<file path="src/rtl/memory_pkg.sv">
// Shared encodings for the Memory1/Memory2 pipeline segments: access kind,
// access length and the Memory1 lookup FSM states.
package memory_pkg;

  typedef enum logic [1:0] {
    MRW_NONE  = 2'b00,
    MRW_READ  = 2'b01,
    MRW_WRITE = 2'b10,
    MRW_RSVD  = 2'b11
  } mem_rw_e;

  typedef enum logic [2:0] {
    LEN_B  = 3'b000,
    LEN_H  = 3'b001,
    LEN_W  = 3'b010,
    LEN_BU = 3'b100,
    LEN_HU = 3'b101
  } num_len_e;

  typedef enum logic [1:0] {
    ST_IDLE   = 2'b00,
    ST_LOOKUP = 2'b01,
    ST_DONE   = 2'b10
  } mem_state_e;

  // The reserved encoding 11 behaves like "no memory access".
  function automatic logic is_mem_op(input logic [1:0] rw);
    return (rw == MRW_READ) || (rw == MRW_WRITE);
  endfunction

endpackage

</file>
<file path="src/rtl/memory1_align_check.sv">
// Natural-alignment check for a load/store: halfwords need an even address,
// words need a multiple of four, bytes are always aligned.
module memory1_align_check
  import memory_pkg::*;
(
  input  logic [1:0] addr,
  input  logic [2:0] number_length,
  output logic       aligned
);

  // Unused length encodings carry no alignment constraint.
  always_comb begin
    aligned = 1'b1;
    case (number_length)
      LEN_H, LEN_HU: aligned = ~addr[0];
      LEN_W:         aligned = (addr == 2'b00);
      default:       aligned = 1'b1;
    endcase
  end

endmodule

</file>
<file path="src/rtl/memory1.sv">
// Memory1 pipeline segment: latches the Execute results, checks alignment and
// performs the TLB lookup handshake, stalling upstream while it is in flight.
module memory1
  import memory_pkg::*;
#(
  parameter int ADDR_W = 32,
  parameter int TLB_W  = 64
) (
  input  logic              clk,
  input  logic              rstn,
  input  logic [ADDR_W-1:0] ex_result_RegInput,
  input  logic [ADDR_W-1:0] store_data_RegInput,
  input  logic [4:0]        rd_index_RegInput,
  input  logic [2:0]        number_length_RegInput,
  input  logic [1:0]        memory_rw_RegInput,
  input  logic              writeback_valid_RegInput,
  input  logic              writeback_src_RegInput,
  input  logic              stall_RegInput,
  input  logic              clear_RegInput,
  output logic [ADDR_W-1:0] ex_result,
  output logic [ADDR_W-1:0] store_data,
  output logic [4:0]        rd_index,
  output logic [2:0]        number_length,
  output logic [1:0]        memory_rw,
  output logic              writeback_valid,
  output logic              writeback_src,
  output logic              clear,
  output logic              tlb_req,
  output logic [ADDR_W-1:0] v_addr,
  input  logic              tlb_ready,
  input  logic              tlb_hit,
  input  logic [TLB_W-1:0]  tlb_read,
  output logic              mem2_tlb_hit,
  output logic [TLB_W-1:0]  mem2_tlb_read,
  output logic              stall_req,
  output logic              ale,
  output logic              tlb_refill
);

  mem_state_e state, state_next;
  logic       aligned;
  logic       mem_op_in;
  logic       misaligned;
  logic       do_capture;
  logic       do_latch;
  logic [1:0] memory_rw_q;
  logic       writeback_valid_q;

  memory1_align_check u_align (
    .addr          (ex_result_RegInput[1:0]),
    .number_length (number_length_RegInput),
    .aligned       (aligned)
  );

  assign mem_op_in  = is_mem_op(memory_rw_RegInput);
  assign misaligned = mem_op_in & ~aligned;

  always_ff @(posedge clk or negedge rstn) begin
    if (!rstn) state <= ST_IDLE;
    else       state <= state_next;
  end

  // Clear wins over everything; a lookup in flight ignores the hazard stall,
  // IDLE and DONE both behave as "ready to accept the next instruction".
  always_comb begin
    state_next = state;
    do_capture = 1'b0;
    do_latch   = 1'b0;
    tlb_req    = 1'b0;
    stall_req  = 1'b0;
    if (clear_RegInput) begin
      state_next = ST_IDLE;
    end else begin
      case (state)
        ST_LOOKUP: begin
          if (tlb_ready) begin
            do_latch   = 1'b1;
            state_next = ST_DONE;
          end
        end
        default: begin
          if (!stall_RegInput) begin
            do_capture = 1'b1;
            state_next = (mem_op_in && aligned) ? ST_LOOKUP : ST_IDLE;
          end
        end
      endcase
    end
    if (state == ST_LOOKUP) begin
      tlb_req   = 1'b1;
      stall_req = 1'b1;
    end
  end

  always_ff @(posedge clk or negedge rstn) begin
    if (!rstn) begin
      ex_result         <= '0;
      store_data        <= '0;
      rd_index          <= '0;
      number_length     <= '0;
      memory_rw_q       <= '0;
      writeback_valid_q <= 1'b0;
      writeback_src     <= 1'b0;
      clear             <= 1'b0;
      ale               <= 1'b0;
      tlb_refill        <= 1'b0;
      mem2_tlb_hit      <= 1'b0;
      mem2_tlb_read     <= '0;
    end else begin
      clear <= clear_RegInput;
      if (clear_RegInput) begin
        memory_rw_q       <= MRW_NONE;
        writeback_valid_q <= 1'b0;
        ale               <= 1'b0;
        tlb_refill        <= 1'b0;
      end else if (do_latch) begin
        mem2_tlb_hit  <= tlb_hit;
        mem2_tlb_read <= tlb_read;
        // A miss turns the access into a bubble and raises the refill exception.
        if (!tlb_hit) begin
          tlb_refill        <= 1'b1;
          memory_rw_q       <= MRW_NONE;
          writeback_valid_q <= 1'b0;
        end
      end else if (do_capture) begin
        ex_result         <= ex_result_RegInput;
        store_data        <= store_data_RegInput;
        rd_index          <= rd_index_RegInput;
        number_length     <= number_length_RegInput;
        writeback_src     <= writeback_src_RegInput;
        memory_rw_q       <= misaligned ? MRW_NONE : memory_rw_RegInput;
        writeback_valid_q <= misaligned ? 1'b0 : writeback_valid_RegInput;
        ale               <= misaligned;
        tlb_refill        <= 1'b0;
        mem2_tlb_hit      <= 1'b0;
      end
    end
  end

  // Memory2 sees a bubble for as long as the lookup is outstanding.
  assign memory_rw       = (state == ST_LOOKUP) ? MRW_NONE : memory_rw_q;
  assign writeback_valid = (state == ST_LOOKUP) ? 1'b0 : writeback_valid_q;
  assign v_addr          = ex_result;

endmodule

</file>
<file path="config.mk">
export PLATFORM = asap7
export DESIGN_NAME = memory1
export DESIGN_NICKNAME = d
export VERILOG_FILES = /design/src/rtl/memory_pkg.sv /design/src/rtl/memory1_align_check.sv /design/src/rtl/memory1.sv
export SDC_FILE = /design/constraint.sdc
export NUM_CORES = 1
export LEC_CHECK = 0
export BUFFER_PORTS_ARGS = -buffer_cell BUFx4_ASAP7_75t_R
export CAP_MARGIN = 20
export CELL_PAD_IN_SITES_DETAIL_PLACEMENT = 0
export CELL_PAD_IN_SITES_GLOBAL_PLACEMENT = 2
export CORE_ASPECT_RATIO = 0.6
export CORE_UTILIZATION = 31
export CORNER = TC
export CTS_CLUSTER_DIAMETER = 50
export DETAILED_ROUTE_END_ITERATION = 8
export HOLD_SLACK_MARGIN = 10.0
export PLACE_DENSITY = 0.9
export SLEW_MARGIN = 20
export SYNTH_ARGS = -nofsm -noshare
export SYNTH_HDL_FRONTEND = slang
export SYNTH_SLANG_ARGS = --single-unit
</file>
<file path="constraint.sdc">
# times in ps, capacitances in fF
create_clock -name clk -period 250 [get_ports clk]
set_input_delay 25 -clock clk [delete_from_list [all_inputs] [get_ports clk]]
set_output_delay 25 -clock clk [all_outputs]
set_load 0.5 [all_outputs]
</file>
==> results of run 1 <==
-- metal layers --
metal | vias to the layer above | routed length (µm) | track usage [%]
M3 | 574 | 1280 | 16.08
M1 | 3416 | - | -
M4 | 223 | 317 | 4.425
M2 | 4745 | 1009 | 18.21
M6 | 0 | 0 | 0
M7 | - | 0 | 0
M5 | 0 | 205 | 3.527
-- registers in the layout, summed over array words and instances, names as in the netlist --
| register | cells |
|---|---|
| tlb_refill | 1 |
| mem2_tlb_hit | 1 |
| state | 2 |
| writeback_valid_q | 1 |
| clear | 1 |
| mem2_tlb_read | 64 |
| writeback_src | 1 |
| number_length | 3 |
| rd_index | 5 |
| memory_rw_q | 2 |
| store_data | 32 |
| ale | 1 |
| ex_result | 32 |
-- power by group --
group | leakage, nW | total [W] | internal (W) | switching [W]
Combinational | 109 | 0.000901 | 0.000605 | 0.000296
Sequential | 26.1 | 0.000919 | 0.000824 | 0.0000951
Clock | 10.5 | 0.000855 | 0.000543 | 0.000312
Total | 145 | 0.00267 | 0.00197 | 0.000703
-- cell families (layout without fill, tap and decap cells) --
logic type / count (synthesis) / after routing
buffers and inverters: 214 / 875
AOI/OAI and AO/OA: 155 / 155
and+or+nand+nor: 152 / 152
DFF: 146 / 146
other: 1 / 146
xor gates and xnor gates: 1 / 1
-- final cells by class --
class                           instances  share of cell area, %
Multi-Input combinational cell        308                  17.52
Timing Repair Buffer                  694                  36.42
Inverter                              150                  3.898
Clock inverter                          7                 0.3348
Tie cell                              146                  3.760
Sequential cell                       146                  32.59
Tap cell                              100                  1.717
Clock buffer                           24                  3.760
-- repair_timing --
item / in CTS / in global routing
cloned: 0 / 0
pin swaps: 1 / 3
setup buffers: 4 / 1
gates resized for setup: 6 / 16
hold buffers: 248 / 90
endpoints found under the setup margin: 5 / 99
endpoints found under the hold margin: 174 / 70
-- worst reg2reg max path: stages, from the launching register on --
cell and delay (ps):
DFFASRHQNx1 65, BUFx3 28, OA211x2 38, BUFx16f 27, AND2x4 74, AO21x1 23
-- cells in the final DEF (no fill, tap or decap), drive strengths merged, types with 3 or more instances in the layout --
master | Yosys | routed
AND2 | 75 | 75
NOR2 | 5 | 5
OAI22 | 4 | 4
BUF | 64 | 718
OA21 | 70 | 70
TIEHI | 1 | 146
INV | 150 | 157
OA211 | 3 | 3
AO21 | 75 | 75
DFFASRHQN | 146 | 146
NAND2 | 67 | 67
-- per-stage QoR --
step / cell area, µm² / TNS (ps) / util (%)
global placement: 137.0 / 0 / 44.41
detailed placement: 137.0 / 0 / 44.41
global route: 169.8 / -857.3 / 55.07
floorplan: 103.8 / 0 / -
CTS: 162.5 / -13.54 / 52.69
finish: 169.8 / -411.4 / 55.07
-- final timing paths --
check / start / end / slack, ps / depth (start not counted)
setup / recovery: state[0] / store_data[4] / -14 / 5
max in group asynchronous: rstn / mem2_tlb_read[57] / 163 / 4
hold / removal: tlb_read[33] / mem2_tlb_read[33] / 14 / 4
hold reg to reg: store_data[16] / store_data[16] / 70 / 2
setup reg to reg: state[0] / store_data[4] / -14 / 5
min in group asynchronous: rstn / ex_result[21] / 15 / 4
==> flow_summary.toml, run 1 <==
[final_layout]
drive_gt1_share_pct = 60.61
final_cells = 1575
multi_input_area_um2 = 29.76
area_growth_pct = 74.27
fin_nets = 1609
regArea_um2 = 55.35
diodes = 0
n_fill_cell = 1531

[setup_path]
path_delay_family = "flip-flops"
cp_data_required_time_ps = 317
slowest_delay_ps = 65
cp-end-kind = "flip-flop"
crit_buf_inv = 2
path_cells = "BUFx3, OA211x2, BUFx16f, AND2x4, AO21x1"
arrival_ps = 331
crit_slowest_cell = "DFFASRHQNx1"
start_kind = "flip-flop"
worstPathMaxFanout = 48
critical_path_class = "reg -> reg"

[synth]
synth-xor-area-share_pct = 0.1646
synthFlopType = "DFFASRHQNx1"
seq_area_frac_synth_pct = 56.79
yosys.area_share.simple_pct = 14.27
synth_comb_area_leader = "compound AO/OA/AOI/OAI gates"
yosysMostFrequentCell = "INVx1"
synth.cells.most_frequent = "INVx1, DFFASRHQNx1, OA21x2"
syn_area_um2 = 97.45
avgSynthCellArea_um2 = 0.1457
ys_ff_latch = 146
synthDistinctLibCells = 26
synth.largest_area_cell = "DFFASRHQNx1"
ys_warn_count = 1
synth_top_area_share_pct = 56.79
async_flop_share_pct = 100.0
synthAdderAreaFrac_pct = 0
syn_inst = 669
synth_compound_area_share_pct = 15.68
synth_area_leaders = "DFFASRHQNx1, OA21x2, INVx1, NAND2x1, AND2x2"

[grt]
grt_max_degree = 49
grt_pass1_wl_um = 4220
grtUsageTotal_pct = 8.542
overflow = 0
first_global_vias = 8360

[drt]
wl_um = 2814
route.detailed.drc = 0
first_iter_violations = 155
first_pass_iters = 4
ant_nets = 0
routedWlPerCell_um = 1.787
vias = 8958
detail_route.vias_per_cell = 5.688

[timing]
finalHoldViolCount = 0
maxSlewHeadroom_pct = 51.68
whs_ps = 13.56
rsz0062_at_grt = "true"
worst_pin_slew_ps = 154.6
post-route-period-util_pct = 105.6
setup_ws_ps = -13.88
fmax_mhz = 3790
fin_crit_ps = 263.9
slew_violations = 0
fin_worst_skew_ps = 4.545
setup_violations = 101

[clock_network]
path_clk_slew_ps = 12
cts_made_buffers = 17
htree_levels = 4
clk-insertion-delay-late_ps = 76
root_buffer = "BUFx8"
cts_tree = "done"
clock-sinks = 146
cts_max_path_buffers = 2

[floorplan]
boundaryPins = 324
initial_core_util_pct = 31.60
core_region_area_um2 = 308.4
die_x_um = 24.89
die_area_um2 = 391.6
row_count = 50
fp.dieH_um = 15.73

[status]
outcome = "finished with violations"
violations = "setup timing"

[flow_run]
maxCapViolCount = 0

[placed_design]
io_buffers = 323
hpwlAfterDp_um = 1990
dp_cells = 1201
place_congestion = 0.5658
place_ws_ps = 16.65

[pwr]
powerDensity_nw_per_um2 = 15750
total_power_w = 0.002674
power.static_leakage_nw = 145.3
ir_drop_mv = 6.267

[hold_path]
min_path_type = "in -> reg"
No activity file was read; power rests on OpenSTA's default activity.
==> run 2: changes to the inputs <==
- BUFFER_PORTS_ARGS: -buffer_cell BUFx4_ASAP7_75t_R -> -buffer_cell BUFx3_ASAP7_75t_R
- SKIP_LAST_GASP: not set -> 1
==> flow_summary.toml, run 2 (synthesis gave the netlist of run 1 again) <==
[status]
outcome = "finished with violations"
violations = "setup timing"

[timing]
fin_crit_ps = 252.9
fin_worst_skew_ps = 5.006
finalHoldViolCount = 0
setup_ws_ps = -2.892
whs_ps = 10.27
rsz0062_at_grt = "true"
slew_violations = 0
worst_pin_slew_ps = 130.1
post-route-period-util_pct = 101.2
tns_ps = -21.68
fmax_mhz = 3954
maxSlewHeadroom_pct = 59.33
setup_violations = 17

[final_layout]
largest_reg_flops = 64
fin_nets = 1640
drive_gt1_share_pct = 61.26
reg_top3 = "mem2_tlb_read: 64 flops, ex_result: 32 flops, store_data: 32 flops"
area_growth_pct = 72.07
mostFrequentLayoutCell = "BUFx2"
top_register = "mem2_tlb_read"
final_core_util_pct = 54.38
diodes = 0
layout_common_cells = "BUFx2, BUFx3, INVx1, DFFASRHQNx1, TIEHIx1"

[placed_design]
place_congestion = 0.5765
io_buffers = 323
hpwlAfterDp_um = 1952

[grt]
grt_max_degree = 38
groute.layer.m4.usage_pct = 4.287
grt_pass1_wl_um = 4139
grt.m3_usage_pct = 15.84
overflow = 0
first_global_vias = 8462
grtUsageTotal_pct = 8.398
grt_use_m2_pct = 17.83
busiest_layer = "M2"

[drt]
detail_route.vias_per_cell = 5.577
first_iter_violations = 180
wl_um = 2821
route.detailed.drc = 0
first_pass_iters = 4
ant_nets = 0
routedWlPerCell_um = 1.758
vias = 8951

[clock_network]
clk-insertion-delay-late_ps = 77
path_clk_slew_ps = 12
cts_made_buffers = 17
root_buffer = "BUFx8"
clock-sinks = 146
htree_levels = 4
cts_tree = "done"
cts_max_path_buffers = 2

[flow_run]
maxCapViolCount = 0

[setup_path]
arrival_ps = 311
crit_top_cell = "BUFx6f"
path_cells = "BUFx3, OR4x1, BUFx6f, BUFx6f, NAND2x1, OA21x2"
slowest_delay_ps = 63
critical_path_class = "reg -> reg"
cp_data_required_time_ps = 308
cp-end-kind = "flip-flop"
start_kind = "flip-flop"
worstPathMaxFanout = 12
crit_slowest_cell = "DFFASRHQNx1"

[floorplan]
initial_core_util_pct = 31.60
die_area_um2 = 391.6
die_x_um = 24.89
fp.dieH_um = 15.73
core_region_area_um2 = 308.4
row_count = 50
boundaryPins = 324

[pwr]
power.static_leakage_nw = 143.7
ir_drop_mv = 6.305
powerDensity_nw_per_um2 = 15720

[hold_path]
min_path_type = "in -> async"
==> run 2: changes by cell type in the layout (fill, tap and decap cells not counted), moves of 5 or more <==
cell     delta
BUFx12f     +5
BUFx2      +25
BUFx3     +321
BUFx4     -314
==> run 2: critical path: cells and delay by family (launching register included) <==
kind | cells | cell delay [ps]
AND/OR/NAND/NOR | 2 | 59
buffers and inverters | 3 | 85
AO/OA/AOI/OAI | 1 | 24
flip-flops | 1 | 63
==> run 2: metrics by stage <==
stage / setup WS, ps / power, W / std cells / area, µm²
detailed placement: 14.13 / 0.001684 / 1203 / 132.6
global placement: 19.27 / 0.001681 / 1203 / 132.6
global route: -7.893 / 0.002726 / 1605 / 167.7
CTS: 1.090 / 0.002613 / 1486 / 158.1
finish: -2.892 / 0.002637 / 1605 / 167.7
floorplan: 14.98 / 0.001312 / 814 / 103.8
==> run 2: routing by layer <==
metal / vias to the layer above / wire, µm
M1: 3477 / -
M2: 4705 / 1005
M3: 546 / 1312
M4: 223 / 305
M5: 0 / 197
M6: 0 / 0
M7: - / 0
==> run 2: path summary, 6_finish.rpt <==
path	from	endpoint	slack (ps)	cells past startpoint
max	state[0]	mem2_tlb_read[63]	-3	6
max reg2reg	state[0]	mem2_tlb_read[63]	-3	6
min reg2reg	writeback_valid_q	writeback_valid_q	59	1
min	rstn	ex_result[25]	10	4
max in group asynchronous	rstn	store_data[7]	174	4
min in group clk	store_data_RegInput[20]	store_data[20]	15	5
==> run 2: timing repair <==
action                                  in CTS  in global routing
gates cloned                                 0                  3
resized for setup                            2                 11
endpoints found under the hold margin      173                 92
endpoints found under the setup margin       5                 78
setup buffers                                4                  2
hold buffers                               249                115
==> run 2: cell type report <==
type / count / area, µm²
clock buffer: 24 / 6.386
tie: 146 / 6.386
clock inverter: 6 / 0.5540
multi-input combinational: 308 / 29.47
sequential: 146 / 55.35
fill: 1544 / 140.7
inverter: 150 / 6.634
tap: 100 / 2.916
timing repair buffer: 725 / 60.00
==> run 2: power by group <==
group          switching, W  internal [W]  total [W]  leakage (nW)
clock network      0.000312      0.000544   0.000856          10.6
logic              0.000306      0.000554   0.000860           107
registers         0.0000966      0.000824   0.000920          26.1
total              0.000715       0.00192    0.00264           144
==> run 3: changes to the inputs <==
- CELL_PAD_IN_SITES_GLOBAL_PLACEMENT: 2 -> 1
- CORE_UTILIZATION: 31 -> 38
- PLACE_DENSITY: 0.9 -> 0.89
==> flow_summary.toml, run 3 (synthesis gave the netlist of run 1 again) <==
[drt]
detail_route.vias_per_cell = 5.828
route.detailed.drc = 0
first_iter_violations = 194
first_pass_iters = 4
vias = 10020
wl_um = 3230
routedWlPerCell_um = 1.879
ant_nets = 0

[clock_network]
clk-insertion-delay-late_ps = 83
cts_tree = "done"
root_buffer = "BUFx4"
clock-sinks = 146
cts_max_path_buffers = 2
cts_made_buffers = 17
htree_levels = 4
path_clk_slew_ps = 14

[timing]
post-route-period-util_pct = 104.0
fin_worst_skew_ps = 4.040
fmax_mhz = 3845
fin_crit_ps = 260.1
maxSlewHeadroom_pct = 59.65
worst_pin_slew_ps = 129.1
rsz0062_at_grt = "true"
setup_violations = 46
slew_violations = 0
finalHoldViolCount = 0
setup_ws_ps = -10.07

[setup_path]
cp_data_required_time_ps = 315
r2r_slack_ps = -10
start_kind = "flip-flop"
crit_start = "state[0]"
cp-end-kind = "flip-flop"
arrival_ps = 325
worstPathMaxFanout = 26
ff2ff_path_depth = 6
critical_path_class = "reg -> reg"
regToRegEndpoint = "mem2_tlb_read[47]"
r2r_start = "state[0]"

[pwr]
power.static_leakage_nw = 148.3
total_power_w = 0.002460
ir_drop_mv = 5.485
powerDensity_nw_per_um2 = 14130

[floorplan]
fp.dieH_um = 14.40
row_count = 45
core_region_area_um2 = 250.6
die_area_um2 = 326.6
initial_core_util_pct = 38.88
boundaryPins = 324
die_x_um = 22.67

[final_layout]
area_growth_pct = 78.63
layout_common_cells = "BUFx2, BUFx3, INVx1, DFFASRHQNx1, TIEHIx1"
multi_input_area_um2 = 29.41
n_fill_cell = 1040
top_register = "mem2_tlb_read"
fin_nets = 1762
diodes = 0
reg_top3 = "mem2_tlb_read: 64 flops, ex_result: 32 flops, store_data: 32 flops"
mostFrequentLayoutCell = "BUFx2"
drive_gt1_share_pct = 64.15
largest_reg_flops = 64
regArea_um2 = 55.35

[hold_path]
whs_endpoint = "mem2_tlb_read[0]"
hp-start = "tlb_read[0]"
hold_depth = 5
min_path_type = "in -> reg"

[grt]
first_global_vias = 8233
grtUsageTotal_pct = 9.944
grt_max_degree = 31
grt_pass1_wl_um = 4142
overflow = 0

[placed_design]
io_buffers = 323
place_ws_ps = 7.987
place_congestion = 0.5488
hpwlAfterDp_um = 1896

[flow_run]
maxCapViolCount = 0

[status]
outcome = "finished with violations"
violations = "setup timing"
==> run 3: changes by cell type in the layout (fill, tap and decap cells not counted), sizes merged <==
cell  delta
INV      +1
BUF    +123
==> run 3: through the flow <==
step / area [µm²] / hold slack, ps / instances / util (%) / TNS (ps)
after CTS: 154.5 / -27.67 / 1466 / 61.63 / -8.222
after detailed placement: 131.3 / 34.78 / 1185 / 52.37 / 0
final: 174.1 / 15.52 / 1719 / 69.46 / -199.5
after global routing: 174.1 / 9.519 / 1719 / 69.46 / -732.5
after global placement: 131.3 / 34.60 / 1185 / 52.37 / 0
after floorplan: 103.8 / 3.837 / 814 / - / 0
==> run 3: worst max-delay path by stage <==
stage                     cells after the start  slack (ps)                end
final                                         6         -10  mem2_tlb_read[47]
after global routing                          6         -14  mem2_tlb_read[50]
after CTS                                     3          -3    writeback_valid
after detailed placement                      6           8  mem2_tlb_read[58]
after global placement                        6          11  mem2_tlb_read[53]
after floorplan                               7          15  mem2_tlb_read[54]
==> run 3: critical path, stage by stage, from the launching register on <==
cell and delay [ps]:
DFFASRHQNx1 64, BUFx3 27, OR4x1 46, BUFx6f 30
BUFx12f 26, NAND2x1 15, OA21x2 23
==> run 3: metal layers <==
layer	vias to the layer above	wire (µm)	global-route usage, %	part of all wire (%)
M1	3723	-	-	-
M4	212	444	5.427	14
M7	-	0	0	0
M2	5205	1042	22.42	32
M6	0	0	0	0
M5	2	171	3.735	5.3
M3	876	1571	17.73	49
==> run 3: layout make-up <==
class / count / area share [%]
Clock inverter: 7 / 0.3266
Clock buffer: 25 / 2.496
Tap cell: 90 / 1.508
Inverter: 150 / 3.802
Multi-Input combinational cell: 308 / 16.89
Sequential cell: 146 / 31.79
Tie cell: 146 / 3.668
Timing Repair Buffer: 847 / 39.51
==> run 3: what timing repair did <==
| item | 4_1_cts | 5_1_grt |
|---|---|---|
| setup buffers | 4 | 0 |
| pin swaps | 1 | 1 |
| cloned | 0 | 5 |
| setup endpoints to repair | 5 | 70 |
| hold buffers | 245 | 248 |
| hold endpoints to repair | 292 | 117 |
| resized for setup | 2 | 14 |
==> run 3: power breakdown <==
group / leakage [nW] / internal [W] / switching [W]
Combinational: 115 / 0.000578 / 0.000331
Sequential: 26.1 / 0.000822 / 0.0000996
Clock: 6.93 / 0.000360 / 0.000269
